## src/rtl/gru_window_scheduler_if.sv

```systemverilog
// Stream-in / prediction-out handshake bundle for gru_window_scheduler.
interface gru_window_scheduler_if #(
    parameter int unsigned DATA_WIDTH = 32
);
    logic [DATA_WIDTH-1:0] s_data;
    logic                  s_valid;
    logic                  s_ready;
    logic [DATA_WIDTH-1:0] m_data;
    logic                  m_valid;
    logic                  m_ready;

    // Upstream/downstream side: drives feature words, accepts predictions
    modport master (
        output s_data, s_valid, m_ready,
        input  s_ready, m_data, m_valid
    );

    // Scheduler side: consumes feature words, emits predictions
    modport slave (
        input  s_data, s_valid, m_ready,
        output s_ready, m_data, m_valid
    );
endinterface

```

## src/rtl/gru_window_scheduler.sv

```systemverilog
// Sliding-window scheduler feeding GRU_Model: builds a window of timesteps,
// launches an inference every STRIDE new timesteps and emits each prediction.
module gru_window_scheduler #(
    parameter int unsigned DATA_WIDTH      = 32,
    parameter int unsigned INPUT_FEATURES  = 3,
    parameter int unsigned SEQUENCE_LENGTH = 3,
    parameter int unsigned STRIDE          = 1,
    parameter int unsigned TIMEOUT_CYCLES  = 4096
) (
    input  logic                                                  clk,
    input  logic                                                  rst,
    input  logic                                                  i_enable,
    input  logic                                                  i_flush,
    gru_window_scheduler_if.slave                                 bus,
    output logic [SEQUENCE_LENGTH*INPUT_FEATURES*DATA_WIDTH-1:0]  o_sequence_flat,
    output logic                                                  o_gru_start,
    input  logic                                                  i_gru_done,
    input  logic [DATA_WIDTH-1:0]                                 i_gru_prediction,
    output logic                                                  o_busy,
    output logic                                                  o_timeout_err,
    output logic [15:0]                                           o_infer_count
);
    localparam int unsigned WORDS  = SEQUENCE_LENGTH * INPUT_FEATURES;
    localparam int unsigned WIN_W  = WORDS * DATA_WIDTH;
    localparam int unsigned TS_W   = INPUT_FEATURES * DATA_WIDTH;
    localparam int unsigned TOP    = WORDS - INPUT_FEATURES;
    localparam int unsigned FEAT_W = (INPUT_FEATURES > 1) ? $clog2(INPUT_FEATURES) : 1;
    localparam int unsigned CNT_W  = $clog2(SEQUENCE_LENGTH + 1);
    localparam int unsigned TMO_W  = $clog2(TIMEOUT_CYCLES + 1);

    typedef enum logic [1:0] {
        FILL      = 2'd0,
        LAUNCH    = 2'd1,
        WAIT_DONE = 2'd2,
        EMIT      = 2'd3
    } state_t;

    state_t                  state;
    logic [WIN_W-1:0]        window_q;
    logic [TS_W-1:0]         stage_q;
    logic [FEAT_W-1:0]       feat_cnt;
    logic [CNT_W-1:0]        fill_cnt;
    logic [CNT_W-1:0]        new_cnt;
    logic [TMO_W-1:0]        tmo_cnt;
    logic [DATA_WIDTH-1:0]   m_data_q;
    logic                    m_valid_q;
    logic                    start_q;
    logic                    busy_q;
    logic                    terr_q;
    logic [15:0]             infer_cnt_q;

    logic                    s_ready_c;
    logic                    accept_c;
    logic                    ts_done_c;
    logic                    launch_c;
    logic [CNT_W-1:0]        fill_next_c;
    logic [CNT_W-1:0]        new_next_c;
    logic [TS_W-1:0]         new_ts_c;

    // Input acceptance, timestep completion and launch decision
    always_comb begin
        s_ready_c   = (state == FILL) && i_enable && !i_flush && !rst;
        accept_c    = bus.s_valid && s_ready_c;
        ts_done_c   = accept_c && (feat_cnt == FEAT_W'(INPUT_FEATURES - 1));
        fill_next_c = (fill_cnt == CNT_W'(SEQUENCE_LENGTH)) ? fill_cnt : fill_cnt + CNT_W'(1);
        new_next_c  = (new_cnt == CNT_W'(SEQUENCE_LENGTH)) ? new_cnt : new_cnt + CNT_W'(1);
        launch_c    = ts_done_c && (fill_next_c == CNT_W'(SEQUENCE_LENGTH))
                      && (new_next_c >= CNT_W'(STRIDE));
        new_ts_c    = stage_q;
        new_ts_c[(INPUT_FEATURES-1)*DATA_WIDTH +: DATA_WIDTH] = bus.s_data;
    end

    // Staging register and sliding window; newest timestep enters at the top
    always_ff @(posedge clk or posedge rst) begin
        if (rst) begin
            window_q <= '0;
            stage_q  <= '0;
        end else if (i_flush) begin
            window_q <= '0;
            stage_q  <= '0;
        end else if (accept_c) begin
            if (ts_done_c) begin
                window_q <= (window_q >> TS_W) | (WIN_W'(new_ts_c) << (TOP * DATA_WIDTH));
            end else begin
                stage_q[feat_cnt*DATA_WIDTH +: DATA_WIDTH] <= bus.s_data;
            end
        end
    end

    // Scheduler FSM with registered handshake and status outputs
    always_ff @(posedge clk or posedge rst) begin
        if (rst) begin
            state       <= FILL;
            feat_cnt    <= '0;
            fill_cnt    <= '0;
            new_cnt     <= '0;
            tmo_cnt     <= '0;
            m_data_q    <= '0;
            m_valid_q   <= 1'b0;
            start_q     <= 1'b0;
            busy_q      <= 1'b0;
            terr_q      <= 1'b0;
            infer_cnt_q <= '0;
        end else if (i_flush) begin
            state     <= FILL;
            feat_cnt  <= '0;
            fill_cnt  <= '0;
            new_cnt   <= '0;
            tmo_cnt   <= '0;
            m_valid_q <= 1'b0;
            start_q   <= 1'b0;
            busy_q    <= 1'b0;
            terr_q    <= 1'b0;
        end else begin
            case (state)
                FILL: begin
                    if (accept_c) begin
                        if (ts_done_c) begin
                            feat_cnt <= '0;
                            fill_cnt <= fill_next_c;
                            if (launch_c) begin
                                new_cnt <= '0;
                                state   <= LAUNCH;
                                busy_q  <= 1'b1;
                            end else begin
                                new_cnt <= new_next_c;
                            end
                        end else begin
                            feat_cnt <= feat_cnt + FEAT_W'(1);
                        end
                    end
                end
                LAUNCH: begin
                    // wait for the previous done to drop before starting again
                    if (!i_gru_done) begin
                        start_q <= 1'b1;
                        tmo_cnt <= '0;
                        state   <= WAIT_DONE;
                    end
                end
                WAIT_DONE: begin
                    if (i_gru_done) begin
                        m_data_q  <= i_gru_prediction;
                        m_valid_q <= 1'b1;
                        start_q   <= 1'b0;
                        state     <= EMIT;
                    end else if (tmo_cnt == TMO_W'(TIMEOUT_CYCLES - 1)) begin
                        start_q <= 1'b0;
                        terr_q  <= 1'b1;
                        busy_q  <= 1'b0;
                        state   <= FILL;
                    end else begin
                        tmo_cnt <= tmo_cnt + TMO_W'(1);
                    end
                end
                EMIT: begin
                    if (m_valid_q && bus.m_ready) begin
                        m_valid_q   <= 1'b0;
                        infer_cnt_q <= infer_cnt_q + 16'd1;
                        busy_q      <= 1'b0;
                        state       <= FILL;
                    end
                end
                default: begin
                    state <= FILL;
                end
            endcase
        end
    end

    // Output wiring
    assign bus.s_ready     = s_ready_c;
    assign bus.m_data      = m_data_q;
    assign bus.m_valid     = m_valid_q;
    assign o_sequence_flat = window_q;
    assign o_gru_start     = start_q;
    assign o_busy          = busy_q;
    assign o_timeout_err   = terr_q;
    assign o_infer_count   = infer_cnt_q;
endmodule

```

## src/flat_wrapper.sv

```systemverilog
// flat-port wrapper written by rule: the top's interface ports become plain ports
module gru_window_scheduler_flat 
#(
    parameter int unsigned DATA_WIDTH      = 32,
    parameter int unsigned INPUT_FEATURES  = 3,
    parameter int unsigned SEQUENCE_LENGTH = 3,
    parameter int unsigned STRIDE          = 1,
    parameter int unsigned TIMEOUT_CYCLES  = 4096
)
  (clk, rst, i_enable, i_flush, o_sequence_flat, o_gru_start, i_gru_done, i_gru_prediction, o_busy, o_timeout_err, o_infer_count, bus_s_data, bus_s_valid, bus_m_ready, bus_s_ready, bus_m_data, bus_m_valid);
  gru_window_scheduler_if #(.DATA_WIDTH(DATA_WIDTH)) bus_i ();
  input  logic clk;
  input  logic rst;
  input  logic i_enable;
  input  logic i_flush;
  output logic [SEQUENCE_LENGTH*INPUT_FEATURES*DATA_WIDTH-1:0] o_sequence_flat;
  output logic o_gru_start;
  input  logic i_gru_done;
  input  logic [DATA_WIDTH-1:0] i_gru_prediction;
  output logic o_busy;
  output logic o_timeout_err;
  output logic [15:0] o_infer_count;
  input wire logic [$bits(bus_i.s_data)-1:0] bus_s_data;
  input wire logic [$bits(bus_i.s_valid)-1:0] bus_s_valid;
  input wire logic [$bits(bus_i.m_ready)-1:0] bus_m_ready;
  output wire logic [$bits(bus_i.s_ready)-1:0] bus_s_ready;
  output wire logic [$bits(bus_i.m_data)-1:0] bus_m_data;
  output wire logic [$bits(bus_i.m_valid)-1:0] bus_m_valid;
  assign bus_i.s_data = bus_s_data;
  assign bus_i.s_valid = bus_s_valid;
  assign bus_i.m_ready = bus_m_ready;
  assign bus_s_ready = bus_i.s_ready;
  assign bus_m_data = bus_i.m_data;
  assign bus_m_valid = bus_i.m_valid;
  gru_window_scheduler #(.DATA_WIDTH(DATA_WIDTH), .INPUT_FEATURES(INPUT_FEATURES), .SEQUENCE_LENGTH(SEQUENCE_LENGTH), .STRIDE(STRIDE), .TIMEOUT_CYCLES(TIMEOUT_CYCLES)) u_core (.clk(clk), .rst(rst), .i_enable(i_enable), .i_flush(i_flush), .bus(bus_i), .o_sequence_flat(o_sequence_flat), .o_gru_start(o_gru_start), .i_gru_done(i_gru_done), .i_gru_prediction(i_gru_prediction), .o_busy(o_busy), .o_timeout_err(o_timeout_err), .o_infer_count(o_infer_count));
endmodule
```

## config.mk

```make
export PLATFORM = ihp-sg13g2
export DESIGN_NAME = gru_window_scheduler_flat
export DESIGN_NICKNAME = d
export VERILOG_FILES = /design/src/rtl/gru_window_scheduler_if.sv /design/src/rtl/gru_window_scheduler.sv /design/src/flat_wrapper.sv
export SDC_FILE = /design/constraint.sdc
export NUM_CORES = 1
export LEC_CHECK = 0
export BUFFER_PORTS_ARGS = -buffer_cell sg13g2_buf_4
export CELL_PAD_IN_SITES_DETAIL_PLACEMENT = 0
export CELL_PAD_IN_SITES_GLOBAL_PLACEMENT = 1
export CORE_MARGIN = 30
export CORE_UTILIZATION = 45
export CTS_CLUSTER_DIAMETER = 40
export DETAILED_ROUTE_END_ITERATION = 16
export PLACE_DENSITY_LB_ADDON = 0.1
export SYNTH_ARGS = -nofsm -noshare
export SYNTH_HDL_FRONTEND = slang
export SYNTH_SLANG_ARGS = --single-unit
```

## constraint.sdc

```tcl
create_clock -name clk -period 9.6 [get_ports clk]
set_input_delay 0.48 -clock clk [delete_from_list [all_inputs] [get_ports clk]]
set_output_delay 0.48 -clock clk [all_outputs]
set_load 0.03 [all_outputs]
```

* Word-level counts from Yosys, hierarchy flattened
Cells that the tools add are included.
** Word-level totals
- Bits in registers :: 457
- Bits in latches :: 0
- Memory bits (writable) :: 0
- ROM bits :: 0
- Input bits :: 71
- Output and inout bits :: 341
- Word-level logic and storage cells :: 130
- Memories kept :: 0
** Cells by class
- Add/sub/neg operators :: 6
- $mul :: 0
- Divide/modulo/power cells :: 0
- Magnitude comparators :: 1
- Equal/unequal tests :: 20
- Shift-type cells :: 2
- Mux-type cells :: 55
- Bitwise operators :: 2
- Reduce and logical (&&, ||, !) cells :: 31
** Operators with widths (count)
- $mux 288 :: 3
- $mux 96 :: 3
- $or 192x288->288 :: 1
- $bwmux 96 :: 1
- $shift 32x34->96 const A :: 1
- $shiftx 32x34->96 :: 1
- $mux 13 :: 4
- $mux 2 :: 23
- $neg 7->34 :: 1
- $pmux 13 s2 :: 1
- $reduce_and 3->1 :: 6
- $add 16x1->16 const B :: 1
- $mux 1 :: 16
- $ne 3x2->1 const B :: 5
- $add 13x1->13 const B :: 1
- $eq 13x12->1 const B :: 1
- $eq 2x2->1 const B :: 6
- $ne 3x3->1 const B :: 4
- $reduce_bool 2->1 :: 5
- $logic_and 1x1->1 :: 8
- $pmux 2 s4 :: 1
- $reduce_and 7->1 :: 1
- $add 2x1->2 const B :: 3
- $reduce_and 2->1 :: 3
- 13 further kinds :: 17

* Depth between registers and ports, before layout
Gate-level depths: netlist of the first run.
- Depth in word-level cells :: 13
- Gate-level depth with buffers :: 9
- Gate-level depth less buffers :: 4

* Worst setup path before layout of the first run
Ideal clock, no wire load.
- Kind :: input to register
- Start point :: input i_flush
- End point :: register u_core.window_q[100], in the netlist u_core.o_sequence_flat[100]
- Library setup time :: 0.128 ns
- Arrival :: 1.381 ns
- Data required time :: 9.472 ns
- Path slack :: 8.091 ns
- Stages :: 9
- Buffers on the path :: 5
- Path through :: buf_8 nor3_2 and4_1 buf_8 buf_16 buf_16 buf_16 nand2_2 a21oi_2
** On the way
- Cells in the longest elaborated chain, start to end :: 7
- Elaborated cells on any way between the ends :: 9
- Those cells by class :: mux (1); reduce/logical (8)
** RTL lines
- from (decl) :: line flat_wrapper.sv:15 : input logic i_flush;
- $logic_not 1->1 :: line gru_window_scheduler.sv:62 : s_ready_c = (state == FILL) && i_enable && !i_flush && !rst;
- $logic_and 1x1->1 (2 in series) :: line gru_window_scheduler.sv:62
- $logic_and 1x1->1 :: line gru_window_scheduler.sv:63 : accept_c = bus.s_valid && s_ready_c;
- $logic_and 1x1->1 :: line gru_window_scheduler.sv:64 : ts_done_c = accept_c && (feat_cnt == FEAT_W'(INPUT_FEATURES - 1));
- $reduce_bool 2->1 (no source line)
- $reduce_and 2->1 (no source line)
- to (signal assigned) :: line gru_window_scheduler.sv:83 : window_q <= (window_q >> TS_W) | (WIN_W'(new_ts_c) << (TOP * DATA_WIDTH));
- to (decl) :: line gru_window_scheduler.sv:39 : logic [WIN_W-1:0] window_q;
Several ways; a longest one is shown, not always the timed one.
A chain may end at the register's enable or synchronous reset.

* Worst setup path after layout of the first run
- Start point :: register u_core.state[0]
- End point :: register u_core.window_q[46], in the netlist u_core.o_sequence_flat[46]
** On the way
- Cells in the longest elaborated chain, start to end :: 8
- Elaborated cells on any way between the ends :: 9
- Those cells by class :: reduce/logical (9)
** RTL lines
- from (decl) :: line gru_window_scheduler.sv:38 : state_t state;
- from (signal assigned) :: line gru_window_scheduler.sv:93 : state <= FILL;
- from (signal assigned) :: line gru_window_scheduler.sv:105 : state <= FILL;
- from (signal assigned) :: line gru_window_scheduler.sv:123 : state <= LAUNCH;
- $logic_not 2->1 (*) :: line gru_window_scheduler.sv:62
- $logic_and 1x1->1 (*) (3 in series) :: line gru_window_scheduler.sv:62
- $logic_and 1x1->1 (*) :: line gru_window_scheduler.sv:63
- $logic_and 1x1->1 :: line gru_window_scheduler.sv:64
- $reduce_bool 2->1 (no source line)
- $reduce_and 2->1 (no source line) (*)
Mark *: on every way between the ends. The rest lies on a longest branch, timed or not.

==> results of run 1 <==
worst max-delay path: cells and delay by family, from the launching register on:
| kind | cells | cell delay, ns |
|---|---|---|
| buf+inv | 7 | 1.59 |
| compound gates | 1 | 0.07 |
| simple gates | 3 | 0.63 |
| flops | 1 | 0.22 |
area by class of cell:
| cell class | count | area share |
|---|---|---|
| Clock buffer | 152 | 0.134 |
| Multi-Input combinational cell | 1256 | 0.248 |
| Clock inverter | 36 | 0.00590 |
| Sequential cell | 423 | 0.444 |
| Inverter | 15 | 0.00175 |
| Timing Repair Buffer | 663 | 0.167 |
stage by stage:
stage | instance area (µm²) | hold WS, ns | setup WS (ns)
2_1_floorplan | 34500 | 0.265 | 1.80
3_3_place_gp | 40200 | 0.277 | 6.72
3_5_place_dp | 40200 | 0.278 | 6.63
4_1_cts | 46700 | 0.205 | 6.95
5_1_grt | 46700 | 0.149 | 6.77
6_report | 46700 | 0.251 | 6.97
kinds of logic (layout without fill, tap and decap cells):
kind of cell           after synthesis  in the layout
AND/OR/NAND/NOR                    817            817
buffers and inverters              159            866
multiplexers                        38             38
flip-flops                         423            423
AO/OA/AOI/OAI                      385            385
XOR/XNOR                            16             16
how the worst min path moves through the flow:
stage | startpoint | to | slack [ns] | cells after the start
2_1_floorplan | u_core.tmo_cnt[12] | u_core.tmo_cnt[12] | 0.26 | 2
6_report | bus_s_data[8] | u_core.stage_q[40] | 0.25 | 3
3_3_place_gp | u_core.o_infer_count[15] | u_core.o_infer_count[15] | 0.28 | 1
5_1_grt | bus_s_data[0] | u_core.stage_q[32] | 0.15 | 3
3_5_place_dp | u_core.o_infer_count[15] | u_core.o_infer_count[15] | 0.28 | 1
4_1_cts | i_gru_prediction[13] | u_core.bus.m_data[13] | 0.20 | 2
cells in the final DEF (no fill, tap or decap), types with 4 or more instances in the layout:
| master | Yosys | routed |
|---|---|---|
| nor2_1 | 12 | 12 |
| dfrbpq_1 | 423 | 423 |
| buf_16 | 12 | 123 |
| buf_4 | 30 | 411 |
| nand2_1 | 624 | 624 |
| o21ai_1 | 15 | 15 |
| a21oi_2 | 99 | 99 |
| and2_1 | 4 | 4 |
| inv_1 | 15 | 29 |
| xor2_1 | 4 | 4 |
| buf_8 | 23 | 29 |
| nand2b_1 | 4 | 4 |
| nor3_1 | 9 | 9 |
| mux2_1 | 38 | 38 |
| and4_1 | 8 | 8 |
| inv_2 | 0 | 11 |
| nor2b_1 | 5 | 5 |
| xnor2_1 | 12 | 12 |
| or4_1 | 5 | 5 |
| buf_1 | 54 | 252 |
| a21oi_1 | 263 | 263 |
| nor4_1 | 7 | 7 |
| nand4_1 | 11 | 11 |
| nand2_2 | 99 | 99 |
| nand3_1 | 18 | 18 |
| inv_4 | 0 | 11 |
registers in the layout, summed over array words and instances (netlist names):
register / count
u_core.o_sequence_flat: 288
u_core.stage_q: 64
u_core.bus.m_data: 32
u_core.o_infer_count: 16
u_core.tmo_cnt: 13
u_core.feat_cnt: 2
u_core.fill_cnt: 2
u_core.state: 2
u_core.bus.m_valid: 1
u_core.o_busy: 1
u_core.o_gru_start: 1
u_core.o_timeout_err: 1
routing by layer:
layer	wire, µm	up-vias	part of all wire	GRT usage
Metal5	3	-	0.000035	0
Metal4	1230	2	0.015	0
Metal3	39200	160	0.46	0.158
Metal2	44100	6896	0.52	0.230
Metal1	-	7737	-	-
power groups by stage:
stage | sequential (mW) | combinational (mW) | clock (mW)
final | 2.41 | 0.105 | 2.84
after global routing | 2.41 | 0.115 | 2.94
after CTS | 2.41 | 0.107 | 2.86
after detailed placement | 2.43 | 0.107 | 0
after global placement | 2.43 | 0.105 | 0
after floorplan | 2.48 | 0.0415 | 0
==> flow_metrics.tcl, run 1 <==
set metrics [dict create \
    status "finished with violations" \
    violations "fanout limit" \
    firstDrtPassIters 5 \
    drtIter0Drc 711 \
    drc 0 \
    vias_per_cell 5.81 \
    root_buffer "buf_8" \
    cp_slowest_cell "and4_1" \
    r2r_slack_ns 6.97 \
    place.port_buffers 411 \
    power.leakage_nw 2250 \
    clockBufferDepth 3 \
    worstSetupPathType "reg2reg" \
    switching_share 0.154 \
    path_cells "nor3_2 > and4_1 > buf_1 > buf_1 > buf_1 > buf_1 > buf_1 > buf_1 > buf_1 > nand2_1 > a21oi_1" \
    p_clk_frac 0.531 \
    h-tree-depth 4 \
    grt-ovfl-total 0 \
    critPathMaxFanout 8 \
    io-pin-count 412 \
    synth_compound_area_frac 0.118 \
    reg2reg_from "u_core.state[0]" \
    tap_cells 0 \
    multi_input_area_mm2 0.0116 \
    fin_util 0.612 \
    clk_pin_slew_ns 0.02 \
    seqPwrFrac 0.449 \
    powerDensity_mw_per_mm2 115 \
    p_comb_frac 0.020 \
    syn_area_mm2 0.0345 \
    netlist_top_cells_area "dfrbpq_1 60%, nand2_1 13%, a21oi_1 6.9%, a21oi_2 4.2%, nand2_2 3.1%" \
    timing.rr.end "u_core.o_sequence_flat[46]" \
    syn_to_final_growth_pct 35.3 \
    internal_power_mw 4.53 \
    crit_top_cell "buf_1" \
    post-route-period-util 0.274 \
    clock_latency_ns 0.43 \
    min_period_ns 2.63 \
    seq_area_frac_synth 0.600 \
    clock_skew_ns 0.0192 \
    yosysMostFrequentCell "nand2_1" \
    grt_max_degree 17 \
    vias 14795 \
    critical_path_arrival_ns 2.93 \
    n_antenna_cell 0 \
    peakVddDrop_v 0.00531 \
    crit_path_end "u_core.o_sequence_flat[46]" \
    cts_resized 0 \
    ys_seq_elements 423 \
    r2r_cells 11 \
    grt_util_all_layers 0.0953 \
    synthFlopType "dfrbpq_1" \
    synth_commonest_cells "624 x nand2_1, 423 x dfrbpq_1, 263 x a21oi_1, 99 x a21oi_2, 99 x nand2_2" \
    synth_top_cell_area_share 0.600 \
    numCtsBuffers 112 \
    cp-end-kind "flip-flop" \
    synth.net_count 1909 \
    num-fill-cells 3776 \
    grt_pass1_wl_um 124000 \
    postRouteAntennaNets 0 \
    synth_xor_area_frac 0.00673 \
    die_area_mm2 0.114 \
    num_rows 73 \
    fmax_mhz 380 \
    setup_violations 0 \
    cts.sinks 423 \
    tightest_slew_ns 0.490 \
    dpl.hpwl_um 67700 \
    finalNonFillerCells 2545 \
    drive_above_1_share 0.310 \
    syn_area_per_cell_um2 18.8 \
    rsz0062_at_grt "no" \
    wl_per_cell_um 33.2 \
    wl_um 84500 \
    muxShareOfSynthArea 0.0200 \
    total_power_mw 5.36 \
    synthCells 1838 \
    switching_power_mw 0.823 \
    start_util 0.452 \
    core_area_mm2 0.0763 \
    dp_cells 2357 \
    ctsHoldBuffers 0 \
    drv_fanout 1 \
    crit_required_ns 9.90 \
    slew_violations 0 \
    seq_area_mm2 0.0207 \
    place.gp.congestion 0.575 \
    fin_nets 2542 \
    slowest_delay_ns 0.32 \
    hp-class "in2reg" \
    synth_cell_type_count 34 \
    first_global_vias 15923 \
    ys.warnings.count 1 \
    synthSimpleGateAreaFrac 0.191 \
    die_x_um 337 \
    antenna_found_initial 0 \
    final_hold_viol_count 0 \
    die_height_um 337 \
    synth_comb_area_leader "simple AND/OR/NAND/NOR gates" \
    cp-start-kind "flip-flop" \
    setup_tns_ns 0 \
    cts_tree "done" \
    yosys.area.top_type "dfrbpq_1" \
    startpoint "u_core.state[0]" \
    cts_setup_buffers 0 \
    cap_violations 0 \
    maxSlewHeadroom 0.805 \
]
Power figures use the tool's default switching activity.
==> inputs of run 2 (changes only) <==
--- a/config.mk
+++ b/config.mk
@@ -9,7 +9,7 @@
 export CELL_PAD_IN_SITES_DETAIL_PLACEMENT = 0
 export CELL_PAD_IN_SITES_GLOBAL_PLACEMENT = 1
 export CORE_MARGIN = 30
-export CORE_UTILIZATION = 45
+export CORE_UTILIZATION = 40
 export CTS_CLUSTER_DIAMETER = 40
 export DETAILED_ROUTE_END_ITERATION = 16
 export PLACE_DENSITY_LB_ADDON = 0.1
==> constraint.sdc (replaced) <==
create_clock -name clk -period 2.4 [get_ports clk]
set_input_delay 0.12 -clock clk [delete_from_list [all_inputs] [get_ports clk]]
set_output_delay 0.12 -clock clk [all_outputs]
set_load 0.03 [all_outputs]
==> flow_metrics.tcl, run 2 (synthesis gave the netlist of run 1 again) <==
set metrics [dict create \
    status "finished with violations" \
    violations "fanout limit" \
    wl_per_cell_um 33.5 \
    drive_above_1_share 0.307 \
    place.port_buffers 411 \
    place.gp.congestion 0.590 \
    clock_latency_ns 0.34 \
    n_antenna_cell 0 \
    fmax_mhz 560 \
    antenna_found_initial 0 \
    clock_skew_ns 0.0112 \
    tap_cells 0 \
    metal4WireLength_um 451 \
    cts_setup_buffers 0 \
    min_period_ns 1.79 \
    rsz0062_at_grt "no" \
    layout_common_cells "624 x nand2_1, 423 x dfrbpq_1, 413 x buf_4, 263 x a21oi_1, 252 x buf_1" \
    core_area_mm2 0.0854 \
    cp-start-kind "flip-flop" \
    total_power_mw 21.1 \
    numCtsBuffers 112 \
    post-route-period-util 0.744 \
    final_cell_area_mm2 0.0478 \
    io-pin-count 412 \
    clk_pin_slew_ns 0.02 \
    postRouteAntennaNets 0 \
    slew_violations 0 \
    slowest_delay_ns 0.43 \
    cp-end-kind "flip-flop" \
    wl_um 88000 \
    first_global_vias 16596 \
    wl_metal2_um 41300 \
    maxSlewHeadroom 0.807 \
    grt-ovfl-total 0 \
    grt_pass1_wl_um 131000 \
    cp_top_family "simple AND/OR/NAND/NOR gates" \
    critPathMaxFanout 8 \
    dpl.hpwl_um 70200 \
    fin_util 0.560 \
    syn_to_final_growth_pct 38.4 \
    path_cells "nor3_2 > and4_1 > buf_4 > buf_8 > buf_1 > nand2_2 > a21oi_2" \
    peakVddDrop_v 0.0202 \
    cts.sinks 423 \
    vias 15038 \
    cts_tree "done" \
    worstSetupPathType "reg2reg" \
    grt_util_all_layers 0.0913 \
    drtIter0Drc 680 \
    metal3_wirelength_um 46100 \
    tightest_slew_ns 0.485 \
    h-tree-depth 4 \
    final_common_cell "nand2_1" \
    r2r_slack_ns 0.61 \
    clockBufferDepth 3 \
    root_buffer "buf_16" \
    num-fill-cells 4520 \
    fin_nets 2626 \
    num_rows 77 \
    critical_path_arrival_ns 1.99 \
    setup_tns_ns 0 \
    drv_fanout 1 \
    dpl_cell_area_mm2 0.0404 \
    critPathBufInv 3 \
    vias_per_cell 5.72 \
    setup_violations 0 \
    drc 0 \
    grt_max_degree 17 \
    firstDrtPassIters 6 \
    final_hold_viol_count 0 \
    routed.top_layer "Metal5" \
    powerDensity_mw_per_mm2 441 \
    start_util 0.404 \
    crit_required_ns 2.61 \
    power.leakage_nw 2760 \
    cp_slowest_cell "and4_1" \
    hp-class "in2reg" \
    largest_reg_flops 288 \
    cap_violations 0 \
    die_height_um 354 \
    die_area_mm2 0.125 \
    die_x_um 354 \
]
-- run 2: cell count changes in the layout (fill, tap and decap cells not counted) --
| cell | before | now |
|---|---|---|
| inv_2 | 11 | 18 |
| buf_16 | 123 | 121 |
| buf_2 | 0 | 13 |
| buf_4 | 411 | 413 |
| inv_4 | 11 | 16 |
| inv_1 | 29 | 30 |
| buf_8 | 29 | 22 |
| dlygate4sd3_1 | 0 | 65 |
-- run 2: where the power goes --
group / internal (mW) / switching (mW)
Sequential: 9.61 / 0.0178
Combinational: 0.200 / 0.291
Clock: 7.96 / 3.00
Total: 17.8 / 3.31
-- run 2: repair_timing --
| action | CTS | global route |
|---|---|---|
| gates resized for setup | 0 | 0 |
| endpoints found under the hold margin | 126 | 0 |
| hold buffers | 65 | 0 |
| endpoints found under the setup margin | 0 | 0 |
-- run 2: layer usage --
metal	GRT usage	vias up
Metal5	0	-
Metal4	0	4
Metal3	0.171	115
Metal2	0.196	6991
Metal1	-	7928
-- run 2: area by class of cell --
type / instances / area, µm² / area share
Clock buffer: 139 / 5910 / 0.124
Inverter: 15 / 87.1 / 0.00182
Clock inverter: 49 / 381 / 0.00798
Multi-Input combinational cell: 1256 / 11600 / 0.242
Sequential cell: 423 / 20700 / 0.434
Timing Repair Buffer: 747 / 9100 / 0.190
-- run 2: path summary, 6_finish.rpt --
| kind | from | to | cells after the start |
|---|---|---|---|
| max | u_core.state[0] | u_core.o_sequence_flat[85] | 7 |
| min | i_flush | u_core.o_sequence_flat[67] | 3 |
| max reg2reg | u_core.state[0] | u_core.o_sequence_flat[85] | 7 |
| min reg2reg | u_core.o_infer_count[15] | u_core.o_infer_count[15] | 1 |
| max in group asynchronous | rst | u_core.o_sequence_flat[171] | 6 |
| min in group asynchronous | rst | u_core.o_sequence_flat[51] | 3 |
-- run 2: tightest hold or removal path, cell delays in order --
cell	delay, ns
buf_4	0.07
buf_1	0.15
a21oi_1	0.05
-- run 2: per-stage QoR --
stage	std cells	hold WS, ns	setup slack, ns
final	2629	0.0916	0.615
after detailed placement	2376	0.284	0.602
after floorplan	1838	0.226	0.249
after CTS	2629	0.0369	0.553
after global routing	2629	0.0304	0.410
after global placement	2376	0.274	0.651
==> inputs of run 3 (changes only) <==
--- a/config.mk
+++ b/config.mk
@@ -5,11 +5,12 @@
 export SDC_FILE = /design/constraint.sdc
 export NUM_CORES = 1
 export LEC_CHECK = 0
+export ABC_AREA = 1
 export BUFFER_PORTS_ARGS = -buffer_cell sg13g2_buf_4
 export CELL_PAD_IN_SITES_DETAIL_PLACEMENT = 0
 export CELL_PAD_IN_SITES_GLOBAL_PLACEMENT = 1
 export CORE_MARGIN = 30
-export CORE_UTILIZATION = 40
+export CORE_UTILIZATION = 44
 export CTS_CLUSTER_DIAMETER = 40
 export DETAILED_ROUTE_END_ITERATION = 16
 export PLACE_DENSITY_LB_ADDON = 0.1
==> constraint.sdc (replaced) <==
create_clock -name clk -period 1.8 [get_ports clk]
set_input_delay 0.09 -clock clk [delete_from_list [all_inputs] [get_ports clk]]
set_output_delay 0.09 -clock clk [all_outputs]
set_load 0.03 [all_outputs]
==> flow_metrics.tcl, run 3 <==
set metrics [dict create \
    tap_cells 0 \
    num_rows 71 \
    drive_above_1_share 0.246 \
    grt-ovfl-total 0 \
    place.port_buffers 411 \
    start_util 0.444 \
    yosys.area.top_type "dfrbpq_1" \
    synth_top_cell_area_share 0.646 \
    hp-class "in2reg" \
    critical_path_arrival_ns 1.94 \
    cap_violations 0 \
    clock_skew_ns 0.00912 \
    seq_area_frac_synth 0.646 \
    internal_power_mw 24.7 \
    grt_pass1_wl_um 126000 \
    maxSlewHeadroom 0.887 \
    p_comb_frac 0.068 \
    total_power_mw 29.9 \
    synth_commonest_cells "423 x dfrbpq_1, 267 x o21ai_1, 253 x inv_1, 169 x nand3_1, 104 x buf_1" \
    wl_um 86700 \
    switching_power_mw 5.19 \
    syn_area_per_cell_um2 18.6 \
    pre_cts_ws_ns 0.0677 \
    seqPwrFrac 0.451 \
    clk_pin_slew_ns 0.02 \
    path_cells "nor2_1 > nand2_1 > nor3_1 > and2_1 > nand2_1 > inv_1 > buf_2 > buf_1 > buf_1 > buf_1 > nand3_1 > o21ai_1" \
    core_area_mm2 0.0723 \
    peakVddDrop_v 0.0148 \
    fin_nets 2559 \
    cp-end-kind "flip-flop" \
    violations "fanout limit" \
    syn_area_mm2 0.0321 \
    cp_top_family "buffers and inverters" \
    powerDensity_mw_per_mm2 639 \
    setup_tns_ns 0 \
    fin_util 0.647 \
    cp_slowest_cell "dfrbpq_1" \
    cts_tree "done" \
    min_period_ns 1.66 \
    num-fill-cells 3413 \
    syn_to_final_growth_pct 45.7 \
    crit_top_cell "buf_1" \
    dp_cells 2311 \
    die_height_um 330 \
    setup_violations 0 \
    post-route-period-util 0.924 \
    vias_per_cell 5.85 \
    worstSetupPathType "reg2reg" \
    yosysMostFrequentCell "dfrbpq_1" \
    critPathBufInv 5 \
    io-pin-count 412 \
    slowest_delay_ns 0.19 \
    first_global_vias 16162 \
    firstDrtPassIters 4 \
    status "finished with violations" \
    netlist_top_cells_area "dfrbpq_1 65%, o21ai_1 7.6%, nand3_1 4.8%, inv_1 4.3%, a21o_1 3.5%" \
    final_common_cell "dfrbpq_1" \
    root_buffer "buf_8" \
    ys_seq_elements 423 \
    antenna_found_initial 0 \
    drv_fanout 1 \
    drc 0 \
    layout_common_cells "423 x dfrbpq_1, 414 x buf_4, 269 x inv_1, 267 x o21ai_1, 263 x buf_1" \
    grt_util_all_layers 0.102 \
    critPathMaxFanout 7 \
    cts.sinks 423 \
    fin_ws_ns 0.137 \
    largest_reg_flops 288 \
    clock_latency_ns 0.42 \
    finalNonFillerCells 2560 \
    wl_per_cell_um 33.9 \
    numCtsBuffers 105 \
    synthCells 1724 \
    h-tree-depth 4 \
    cp-start-kind "flip-flop" \
    tightest_slew_ns 0.284 \
    fmax_mhz 601 \
    vias 14986 \
    die_x_um 330 \
    crit_required_ns 2.08 \
    power.leakage_nw 2030 \
    postRouteAntennaNets 0 \
    drtIter0Drc 655 \
    place.gp.congestion 0.572 \
    final_hold_viol_count 0 \
    grt_max_degree 17 \
    n_antenna_cell 0 \
    ys.warnings.count 1 \
    synth.net_count 1795 \
    die_area_mm2 0.109 \
    synth_cell_type_count 25 \
    p_clk_frac 0.480 \
    slew_violations 0 \
    synthFlopType "dfrbpq_1" \
    switching_share 0.174 \
    clockBufferDepth 3 \
    dpl.hpwl_um 68600 \
]
==> run 3: cell count changes after synthesis, sizes merged, moves of 11 or more <==
cell / before / now
nand2: 723 / 97
a21oi: 362 / 31
o21ai: 15 / 267
inv: 15 / 253
nand3: 18 / 169
nor3: 11 / 100
a21o: 3 / 88
nand4: 11 / 69
nor2: 14 / 30
buf: 144 / 133
==> run 3: stage by stage <==
| step | hold WS [ns] | instance area [µm²] |
|---|---|---|
| 2_1_floorplan | 0.196 | 32100 |
| 3_3_place_gp | 0.275 | 39400 |
| 3_5_place_dp | 0.282 | 39400 |
| 4_1_cts | 0.0769 | 46700 |
| 5_1_grt | 0.108 | 46700 |
| 6_report | 0.129 | 46700 |
==> run 3: tightest hold or removal path: cells and delay by family <==
kind	cells	cell delay (ns)
buffers and inverters	2	0.21
and+or+nand+nor	2	0.16
AOI/OAI and AO/OA	1	0.05
==> run 3: power by group through the flow <==
| stage | clock, mW | sequential (mW) | combinational, mW |
|---|---|---|---|
| 3_3_place_gp | 0 | 13.6 | 1.94 |
| 4_1_cts | 14.4 | 13.5 | 2.06 |
| 2_1_floorplan | 0 | 13.9 | 0.713 |
| 3_5_place_dp | 0 | 13.6 | 1.95 |
| 5_1_grt | 14.8 | 13.5 | 2.19 |
| 6_report | 14.4 | 13.5 | 2.04 |
==> run 3: cells by family (layout without fill, tap and decap cells) <==
logic type / Yosys count / after routing / share of synthesized area
AO/OA/AOI/OAI: 387 / 387 / 0.119
flip-flops: 423 / 423 / 0.646
XOR/XNOR: 14 / 14 / 0.00634
buffers and inverters: 386 / 1222 / 0.0759
AND/OR/NAND/NOR: 482 / 482 / 0.134
multiplexers: 32 / 32 / 0.0181
==> run 3: area by class of cell <==
class | count | area [µm²] | area share
inverter | 253 | 1390 | 0.0297
timing repair buffer | 790 | 9540 | 0.204
clock buffer | 139 | 5870 | 0.126
multi-input combinational | 915 | 8920 | 0.191
sequential | 423 | 20700 | 0.443
clock inverter | 40 | 292 | 0.00625
==> run 3: metal layers <==
metal | GRT usage | routed length (µm)
Metal4 | 0.00164 | 1620
Metal3 | 0.165 | 38700
Metal5 | 0 | 3
Metal2 | 0.249 | 46400
==> run 3: final timing paths <==
path,startpoint,endpoint,slack (ns),cells past startpoint
max reg2reg,u_core.state[1],u_core.o_sequence_flat[69],0.14,12
min,bus_s_valid,u_core.stage_q[21],0.13,5
min reg2reg,u_core.o_infer_count[15],u_core.o_infer_count[15],0.28,1
min in group asynchronous,rst,u_core.stage_q[44],0.43,4
max,u_core.state[1],u_core.o_sequence_flat[69],0.14,12
max in group asynchronous,rst,u_core.bus.m_data[26],0.76,7
==> run 3: timing repair <==
action	CTS	global route
setup endpoints to repair	0	11
setup buffers	0	2
hold buffers	68	0
hold endpoints to repair	135	0
gates resized for setup	0	4
